<file path="src/rtl/zeroriscy_ex_mc_ctrl_pkg.sv">
// Shared types for the EX-stage multi-cycle issue/response controller.
package zeroriscy_ex_mc_ctrl_pkg;

    typedef enum logic [1:0] {
        EXMC_IDLE,
        EXMC_BUSY,
        EXMC_RESP
    } ex_mc_state_e;

    typedef enum logic [1:0] {
        EXMC_ERR_NONE,
        EXMC_ERR_TIMEOUT,
        EXMC_ERR_BAD_UNIT
    } ex_mc_err_e;

endpackage

</file>
<file path="src/rtl/zeroriscy_ex_mc_watchdog.sv">
// Saturating BUSY-cycle counter; expire flags the last allowed cycle before abort.
module zeroriscy_ex_mc_watchdog #(
    parameter int TIMEOUT = 0
) (
    input  logic clk,
    input  logic rst_n,
    input  logic clear,
    input  logic enable,
    output logic expire
);

    if (TIMEOUT == 0) begin : g_off
        logic unused_wd;
        assign unused_wd = clk ^ rst_n ^ clear ^ enable;
        assign expire    = 1'b0;
    end else begin : g_on
        localparam int CW = $clog2(TIMEOUT + 1);

        logic [CW-1:0] count_q;

        always_ff @(posedge clk or negedge rst_n) begin
            if (!rst_n) begin
                count_q <= '0;
            end else if (clear) begin
                count_q <= '0;
            end else if (enable && (count_q != '1)) begin
                count_q <= count_q + 1'b1;
            end
        end

        assign expire = enable && (count_q == CW'(TIMEOUT - 1));
    end

endmodule

</file>
<file path="src/rtl/zeroriscy_ex_mc_ctrl.sv">
// Dispatches one op at a time to a multi-cycle unit, registers its result and
// returns it over valid/ready, with flush, watchdog timeout and error reporting.
module zeroriscy_ex_mc_ctrl
    import zeroriscy_ex_mc_ctrl_pkg::*;
#(
    parameter  int NUM_UNITS  = 4,
    parameter  int DATA_WIDTH = 32,
    parameter  int TIMEOUT    = 0,
    localparam int UW         = (NUM_UNITS > 1) ? $clog2(NUM_UNITS) : 1
) (
    input  logic                            clk,
    input  logic                            rst_n,
    input  logic                            issue_valid_i,
    input  logic [UW-1:0]                   issue_unit_i,
    output logic                            issue_ready_o,
    input  logic                            kill_i,
    output logic [NUM_UNITS-1:0]            unit_start_o,
    output logic [NUM_UNITS-1:0]            unit_kill_o,
    input  logic [NUM_UNITS-1:0]            unit_done_i,
    input  logic [NUM_UNITS*DATA_WIDTH-1:0] unit_result_i,
    output logic                            resp_valid_o,
    input  logic                            resp_ready_i,
    output logic [DATA_WIDTH-1:0]           resp_result_o,
    output logic                            resp_err_o,
    output logic                            busy_o,
    output logic                            spurious_o
);

    ex_mc_state_e          state_q, state_d;
    ex_mc_err_e            err_q, err_d;
    logic [UW-1:0]         sel_q, sel_d;
    logic [DATA_WIDTH-1:0] result_q, result_d;

    logic [NUM_UNITS-1:0]  sel_onehot;
    logic [NUM_UNITS-1:0]  issue_onehot;
    logic                  issue_unit_ok;
    logic                  done_sel;
    logic [DATA_WIDTH-1:0] sel_result;
    logic                  wd_clear;
    logic                  wd_expire;

    always_comb begin
        sel_onehot   = '0;
        issue_onehot = '0;
        for (int unsigned k = 0; k < unsigned'(NUM_UNITS); k++) begin
            sel_onehot[k]   = (32'(sel_q) == k);
            issue_onehot[k] = (32'(issue_unit_i) == k);
        end
    end

    assign issue_unit_ok = (32'(issue_unit_i) < unsigned'(NUM_UNITS));
    assign done_sel      = |(unit_done_i & sel_onehot);
    // Only consumed when sel_q names a real unit, so the part-select stays in range.
    assign sel_result    = unit_result_i[32'(sel_q)*DATA_WIDTH +: DATA_WIDTH];

    zeroriscy_ex_mc_watchdog #(
        .TIMEOUT (TIMEOUT)
    ) u_watchdog (
        .clk    (clk),
        .rst_n  (rst_n),
        .clear  (wd_clear),
        .enable (state_q == EXMC_BUSY),
        .expire (wd_expire)
    );

    always_comb begin
        state_d       = state_q;
        sel_d         = sel_q;
        result_d      = result_q;
        err_d         = err_q;
        unit_start_o  = '0;
        unit_kill_o   = '0;
        resp_valid_o  = 1'b0;
        issue_ready_o = 1'b0;
        wd_clear      = 1'b0;

        unique case (state_q)
            EXMC_IDLE: begin
                issue_ready_o = !kill_i;
            end
            EXMC_BUSY: begin
                if (done_sel) begin
                    state_d  = EXMC_RESP;
                    result_d = sel_result;
                    err_d    = EXMC_ERR_NONE;
                end else if (wd_expire) begin
                    unit_kill_o = sel_onehot;
                    state_d     = EXMC_RESP;
                    result_d    = '0;
                    err_d       = EXMC_ERR_TIMEOUT;
                end
            end
            EXMC_RESP: begin
                issue_ready_o = !kill_i && resp_ready_i;
                resp_valid_o  = !kill_i;
                if (resp_ready_i) begin
                    state_d = EXMC_IDLE;
                end
            end
            default: begin
                state_d = EXMC_IDLE;
            end
        endcase

        // Accept overrides the RESP->IDLE return, giving back-to-back issue without a bubble.
        if (issue_valid_i && issue_ready_o) begin
            sel_d    = issue_unit_i;
            wd_clear = 1'b1;
            if (issue_unit_ok) begin
                unit_start_o = issue_onehot;
                state_d      = EXMC_BUSY;
            end else begin
                state_d  = EXMC_RESP;
                result_d = '0;
                err_d    = EXMC_ERR_BAD_UNIT;
            end
        end

        if (kill_i) begin
            state_d     = EXMC_IDLE;
            unit_kill_o = (state_q == EXMC_BUSY) ? sel_onehot : '0;
        end
    end

    always_ff @(posedge clk or negedge rst_n) begin
        if (!rst_n) begin
            state_q  <= EXMC_IDLE;
            sel_q    <= '0;
            result_q <= '0;
            err_q    <= EXMC_ERR_NONE;
        end else begin
            state_q  <= state_d;
            sel_q    <= sel_d;
            result_q <= result_d;
            err_q    <= err_d;
        end
    end

    assign resp_result_o = result_q;
    assign resp_err_o    = (err_q != EXMC_ERR_NONE);
    assign busy_o        = (state_q != EXMC_IDLE);
    assign spurious_o    = |(unit_done_i & ~((state_q == EXMC_BUSY) ? sel_onehot : '0));

endmodule

</file>
<file path="config.mk">
export PLATFORM = ihp-sg13g2
export DESIGN_NAME = zeroriscy_ex_mc_ctrl
export DESIGN_NICKNAME = d
export VERILOG_FILES = /design/src/rtl/zeroriscy_ex_mc_ctrl_pkg.sv /design/src/rtl/zeroriscy_ex_mc_watchdog.sv /design/src/rtl/zeroriscy_ex_mc_ctrl.sv
export SDC_FILE = /design/constraint.sdc
export NUM_CORES = 1
export LEC_CHECK = 0
export BUFFER_PORTS_ARGS = -buffer_cell sg13g2_buf_2
export CAP_MARGIN = 20
export CORE_ASPECT_RATIO = 1.1
export CORE_UTILIZATION = 34
export CTS_BUF_LIST = sg13g2_buf_8
export CTS_CLUSTER_SIZE = 6
export DETAILED_ROUTE_END_ITERATION = 10
export PLACE_DENSITY = 0.69
export SLEW_MARGIN = 20
export SYNTH_ARGS = -nofsm -noshare
export SYNTH_HDL_FRONTEND = slang
export SYNTH_SLANG_ARGS = --single-unit
</file>
<file path="constraint.sdc">
create_clock -name clk -period 1.01 [get_ports clk]
set_input_delay 0.202 -clock clk [delete_from_list [all_inputs] [get_ports clk]]
set_output_delay 0.202 -clock clk [all_outputs]
set_load 0.05 [all_outputs]
</file>
==> impl_metrics.json, run 1 <==
{
  "ir_worst_vdd_uv": 10000,
  "clock-skew-final_ns": 0.00299,
  "postRouteAntennaNets": 0,
  "tritoncts_num_sinks": 36,
  "detailedPlacementHpwl_um": 10300,
  "htree_num_levels": 3,
  "floorplan.rows": 30,
  "synth.cell_area_mm2": 0.00417,
  "place.port_buffers": 182,
  "cp_data_arrival_time_ns": 0.96,
  "mostFrequentLayoutCell": "sg13g2_buf_2",
  "failing_checks": "setup timing",
  "first_global_vias": 2331,
  "seq_power_share_pct": 40.1,
  "pins_over_their_fanout_limit": 0,
  "top_post_synthesis_cells_by_area": "sg13g2_dfrbpq_1 42%, sg13g2_mux4_1 29%, sg13g2_mux2_1 15%, sg13g2_buf_8 2.8%, sg13g2_nor3_1 1.3%",
  "overall_power_consumption_mw": 7.64,
  "filler_cell_count": 646,
  "power.density_cell_area_mw_per_mm2": 1130,
  "layout_min_cycle_time_ns": 1.16,
  "finalHoldWorstSlack_ns": 0.285,
  "footprint_of_the_multi_input_gates_mm2": 0.00226,
  "number_of_clock_buffers_inserted_by_tritoncts": 9,
  "timing.critical_path.fanout_max": 5,
  "path_clk_slew_ns": 0.03,
  "synth_cells": 159,
  "report.final.setup_viol": 36,
  "number_of_max_slew_violations_in_the_final_report": 0,
  "maxSlewHeadroom_pct": 93.1,
  "drc": 0,
  "p_switching_mw": 2.47,
  "final.setup.tns_ns": -2.36,
  "initial_utilization_pct": 35.0,
  "power.share.switching_pct": 32.4,
  "rsz0062_at_grt": "yes",
  "power_leakage_nw": 381,
  "drt-metal2-wl_um": 7660,
  "fp.dieArea_mm2": 0.0213,
  "first_pass_detailed_route_iteration_total": 4,
  "finalNetCount": 531,
  "grt_max_degree": 9,
  "comb_power_share_pct": 46.2,
  "routed-wl-metal3_um": 4530,
  "stdcell_area_mm2": 0.00677,
  "first_iter_violations": 100,
  "place_inst": 371,
  "num_tap_cells": 0,
  "hold_path_class": "input port to asynchronous set/reset pin",
  "cts_max_path_buffers": 2,
  "critical_path.endpoint_type": "output port",
  "wl_per_cell_um": 31.2,
  "critPathLaunchType": "flip-flop",
  "critPathKind": "flip-flop to output port",
  "yosys.area.top_type_share_pct": 42.2,
  "yosys_warnings": 1,
  "status": "finished, violations left",
  "fin_cells": 394,
  "ff_latch_area_mm2": 0.00177,
  "tritoncts": "done",
  "final_core_utilization_pct": 56.8,
  "postSynthNetCount": 298,
  "power_frac_clock_pct": 13.7,
  "dpl_worst_slack_ns": -0.0903,
  "timing.final.hold_violations": 0,
  "routed_wirelength_um": 12300,
  "insertedDiodeCount": 0,
  "max-cap-violations": 0,
  "layout_worst_path_cycle_share_pct": 115,
  "antenna_violations_before_repair": 0,
  "detailed_place.area_mm2": 0.00624,
  "dieHeight_um": 151,
  "cts.root.buffer_cell": "sg13g2_buf_8",
  "synth.yosys.seq_area_share_pct": 42.2,
  "flops_latches_synth": 36,
  "grt-ovfl-total": 0,
  "detailroute.wirelength.metal4_um": 115,
  "synth-main-ff-cell": "sg13g2_dfrbpq_1",
  "vias_per_cell": 5.29,
  "gp_congestion": 0.582,
  "grt_first_pass_wirelength_um": 17800,
  "avgSynthCellArea_um2": 26.3,
  "floorplan.core_area_mm2": 0.0119,
  "max_slew.worst_pin.slew_ns": 0.172,
  "layout-drive-gt1-share_pct": 58.6,
  "die_width_um": 141,
  "io_pins": 184,
  "most-common-layout-cells": "178 x sg13g2_buf_2, 35 x sg13g2_mux2_1, 32 x sg13g2_mux4_1, 32 x sg13g2_dfrbpq_1, 31 x sg13g2_buf_1",
  "grt_use_total_pct": 7.65,
  "clkLatencyLatePin_ns": 0.17,
  "layout_setup_ws_ns": -0.152,
  "via_total_after_detailed_routing": 2083,
  "ctsHoldBuffers": 0,
  "fmax_mhz": 861,
  "yosysUniqueCellTypes": 22,
  "area_growth_syn_to_layout_pct": 62.2,
  "synth.largest_area_cell": "sg13g2_dfrbpq_1",
  "power.internal_mw": 5.17,
  "critical_path_required_ns": 0.81
}
-- sequential cells by signal, summed over array words and instances, names as in the netlist --
signal         count
sel_q              2
state_q            2
resp_result_o     32
-- cells by family (layout without fill, tap and decap cells) --
group / count (synthesis) / after routing / share of synthesized area (%)
flops: 36 / 36 / 42.2
compound gates: 6 / 6 / 1.30
mux: 67 / 67 / 44.4
buf+inv: 17 / 252 / 4.91
simple gates: 32 / 32 / 6.95
other cells: 1 / 1 / 0.174
-- cell usage after synthesis, types with 3 or more instances --
| cell | n |
|---|---|
| sg13g2_o21ai_1 | 6 |
| sg13g2_mux4_1 | 32 |
| sg13g2_mux2_1 | 35 |
| sg13g2_inv_1 | 3 |
| sg13g2_nor2b_1 | 3 |
| sg13g2_buf_2 | 3 |
| sg13g2_nor3_1 | 6 |
| sg13g2_buf_1 | 6 |
| sg13g2_nand2b_1 | 4 |
| sg13g2_buf_8 | 5 |
| sg13g2_nand3_1 | 4 |
| sg13g2_nor2_1 | 4 |
| sg13g2_dfrbpq_1 | 36 |
| sg13g2_nand2_1 | 4 |
-- routing by layer --
metal | up-vias | track usage [%] | share of wire, %
Metal4 | 0 | 0.127 | 0.93
Metal2 | 910 | 21.6 | 62
Metal5 | - | 0 | 0
Metal1 | 1155 | - | -
Metal3 | 18 | 10.2 | 37
-- critical path, cell delays in order (launching register included) --
cell,delay (ns)
sg13g2_dfrbpq_2,0.18
sg13g2_buf_1,0.08
sg13g2_nor2_2,0.07
sg13g2_nand3b_1,0.09
sg13g2_buf_4,0.11
sg13g2_nor3_2,0.13
sg13g2_buf_8,0.13
-- final cells by class --
class | count | share of cell area, %
repair buffers | 236 | 36.7
multi-input cells | 105 | 33.4
flip-flops and latches | 36 | 26.1
clock buffers | 9 | 3.13
clock inverters | 4 | 0.321
inverters | 3 | 0.241
tie cells | 1 | 0.107
-- final timing paths --
path                            depth (start not counted)  slack [ns]                 to              start
worst max-delay path                                    6       -0.15    unit_start_o[1]         state_q[0]
worst min-delay path                                    1        0.29   resp_result_o[9]              rst_n
worst max register to register                          7       -0.06  resp_result_o[18]         state_q[0]
worst min register to register                          1        0.31  resp_result_o[31]  resp_result_o[31]
max in group asynchronous                               3        0.51   resp_result_o[2]              rst_n
min in group clk                                        3        0.29         state_q[1]             kill_i
-- power by group through the flow --
| stage | sequential, mW | combinational, mW | clock [mW] |
|---|---|---|---|
| 2_1_floorplan | 4.06 | 1.38 | 0 |
| 3_3_place_gp | 3.07 | 3.45 | 0 |
| 3_5_place_dp | 3.09 | 3.48 | 0 |
| 4_1_cts | 3.08 | 3.54 | 1.07 |
| 5_1_grt | 3.12 | 3.70 | 1.14 |
| 6_report | 3.06 | 3.53 | 1.05 |
-- timing repair --
item	CTS	global route
pin swaps	4	1
setup endpoints to repair	36	44
setup buffers	8	2
resized for setup	29	8
cloned	0	0
Power figures use the tool's default switching activity.
==> run 2, diff against run 1 <==
- CORE_MARGIN: not set -> 24
- PLACE_DENSITY: 0.69 -> 0.66
- REMOVE_ABC_BUFFERS: not set -> 1
- clock period: 1.01 -> 1.09 ns (I/O delays scaled with it)
==> run 2 against run 1 <==
Largest power group unchanged. Largest cell class unchanged. Combinational power fell by 7.9%. The flow still finishes with violations (setup timing). Worst setup slack improved by 0.091 ns. Sequential power fell by 7.5%. Register-to-register slack improved by 0.04 ns. Clock-buffer cell count did not move. Critical path depth fell by 1. Die area rose by 19%. Clock power fell by 8%. Global-route usage fell by 0.63 points. Non-clock buffer count fell by 9.
==> impl_metrics.json, run 2 (synthesis gave the netlist of run 1 again) <==
{
  "status": "finished, violations left",
  "failing_checks": "setup timing",
  "grt_first_pass_wirelength_um": 18600,
  "power_frac_clock_pct": 13.7,
  "critPathLaunchType": "flip-flop",
  "via_total_after_detailed_routing": 2083,
  "launching_element_of_the_worst_setup_path": "state_q[0]",
  "layout_min_cycle_time_ns": 1.15,
  "routed_wirelength_um": 13500,
  "dieHeight_um": 164,
  "antenna_violations_before_repair": 0,
  "comb_power_share_pct": 46.1,
  "first_iter_violations": 111,
  "power_leakage_nw": 395,
  "clock-skew-final_ns": 0.00188,
  "filler_cell_count": 643,
  "power.internal_mw": 4.75,
  "fp.dieArea_mm2": 0.0252,
  "detailedPlacementHpwl_um": 11400,
  "drt-metal2-wl_um": 7430,
  "timing.critical_path.fanout_max": 5,
  "stdcell_area_mm2": 0.00659,
  "detailed_place.area_mm2": 0.00601,
  "die_width_um": 154,
  "number_of_clock_buffers_inserted_by_tritoncts": 9,
  "finalNetCount": 522,
  "path_delay_family": "simple AND/OR/NAND/NOR gates",
  "routed-wl-metal3_um": 5710,
  "floorplan.rows": 30,
  "ir_worst_vdd_uv": 8350,
  "regToRegEndpoint": "resp_result_o[3]",
  "grt-ovfl-total": 0,
  "report.final.setup_viol": 22,
  "worst-r2r-cell-count": 6,
  "crit_path_max_incr_delay_ns": 0.19,
  "cts.root.buffer_cell": "sg13g2_buf_8",
  "most-common-layout-cells": "175 x sg13g2_buf_2, 35 x sg13g2_mux2_1, 32 x sg13g2_mux4_1, 32 x sg13g2_dfrbpq_1, 29 x sg13g2_buf_1",
  "p_switching_mw": 2.29,
  "clkLatencyLatePin_ns": 0.17,
  "detailroute.wirelength.metal4_um": 312,
  "pins_over_their_fanout_limit": 0,
  "num_tap_cells": 0,
  "cts_max_path_buffers": 2,
  "drc": 0,
  "number_of_max_slew_violations_in_the_final_report": 0,
  "cp_data_arrival_time_ns": 0.93,
  "finalHoldWorstSlack_ns": 0.303,
  "cp_num_buf_inv": 2,
  "htree_num_levels": 3,
  "crit_chain": "nor2b_2, buf_8, nand3_1, nor2_1, buf_4",
  "tritoncts": "done",
  "first_global_vias": 2316,
  "layout_setup_ws_ns": -0.0605,
  "hold_path_class": "input port to flip-flop",
  "max-cap-violations": 0,
  "max_slew.worst_pin.slew_ns": 0.218,
  "largest_register_ffs": 32,
  "io_pins": 184,
  "critPathKind": "flip-flop to output port",
  "wl_per_cell_um": 35.0,
  "grt_max_degree": 9,
  "crit_path_cell_count": 5,
  "maxSlewHeadroom_pct": 91.3,
  "crit_path_end": "unit_kill_o[1]",
  "floorplan.core_area_mm2": 0.0120,
  "timing.final.hold_violations": 0,
  "mostFrequentLayoutCell": "sg13g2_buf_2",
  "seq_power_share_pct": 40.2,
  "worst_r2r_startpoint": "state_q[0]",
  "critical_path.endpoint_type": "output port",
  "tritoncts_num_sinks": 36,
  "worst_path_max_delay_cell": "sg13g2_dfrbpq_2",
  "regToRegSetupSlack_ns": -0.02,
  "area_growth_syn_to_layout_pct": 57.8,
  "layout_worst_path_cycle_share_pct": 106,
  "vias_per_cell": 5.41,
  "rsz0062_at_grt": "yes",
  "first_pass_detailed_route_iteration_total": 4,
  "path_clk_slew_ns": 0.03,
  "place.port_buffers": 182,
  "power.density_cell_area_mw_per_mm2": 1070,
  "insertedDiodeCount": 0,
  "postRouteAntennaNets": 0,
  "critical_path_required_ns": 0.87,
  "power.share.switching_pct": 32.5,
  "fmax_mhz": 869,
  "ff_latch_area_mm2": 0.00177,
  "grt_use_total_pct": 7.02,
  "initial_utilization_pct": 34.9,
  "gp_congestion": 0.597,
  "footprint_of_the_multi_input_gates_mm2": 0.00225,
  "layout-drive-gt1-share_pct": 57.7
}
-- run 2: timing repair --
| item | CTS | global route |
|---|---|---|
| endpoints found under the setup margin | 24 | 43 |
| pin swaps | 3 | 3 |
| gates resized for setup | 35 | 6 |
| hold buffers | 0 | 0 |
| setup buffers | 10 | 2 |
-- run 2: layout make-up --
cell class	instances	share of cell area, %
clock buffers	9	3.22
flip-flops and latches	36	26.9
multi-input cells	105	34.2
inverters	3	0.248
clock inverters	4	0.331
tie cells	1	0.110
repair buffers	227	35.0
-- run 2: worst register-to-register path, stage delays in order, from the launching register on --
cell	delay, ns
sg13g2_dfrbpq_2	0.19
sg13g2_nor2b_2	0.13
sg13g2_buf_1	0.10
sg13g2_nand3_1	0.11
sg13g2_nand2_2	0.16
sg13g2_buf_8	0.13
sg13g2_mux2_1	0.16
-- run 2: per-layer routing --
layer,share of wire [%],GRT usage [%]
Metal5,0,0
Metal4,2.3,0.0554
Metal3,42,10.9
Metal2,55,18.1
-- run 2: worst min-delay path by stage --
stage | start | to | slack (ns) | cells past startpoint
4_1_cts | kill_i | state_q[1] | 0.28 | 3
5_1_grt | kill_i | state_q[1] | 0.30 | 3
2_1_floorplan | kill_i | state_q[1] | 0.27 | 1
3_5_place_dp | resp_result_o[9] | resp_result_o[9] | 0.31 | 1
6_report | kill_i | state_q[1] | 0.30 | 3
3_3_place_gp | resp_result_o[20] | resp_result_o[20] | 0.31 | 1
-- run 2: stage by stage --
step           setup WS [ns]  utilization [%]  TNS [ns]  cells  total power [mW]
3_5_place_dp         -0.0266             50.2    -0.152    363              6.00
2_1_floorplan          -1.15                -    -44.06    145              5.05
4_1_cts              -0.0439             54.7    -0.140    386              7.10
6_report             -0.0605             55.0    -0.323    385              7.04
3_3_place_gp         0.00317             50.2         0    363              5.98
5_1_grt               -0.120             55.0     -3.19    385              7.35
-- run 2: power by group through the flow --
stage / logic (mW) / clock network, mW / registers (mW)
2_1_floorplan: 1.14 / 0 / 3.91
3_3_place_gp: 3.14 / 0 / 2.84
3_5_place_dp: 3.16 / 0 / 2.84
4_1_cts: 3.26 / 0.990 / 2.84
5_1_grt: 3.41 / 1.05 / 2.90
6_report: 3.25 / 0.964 / 2.83
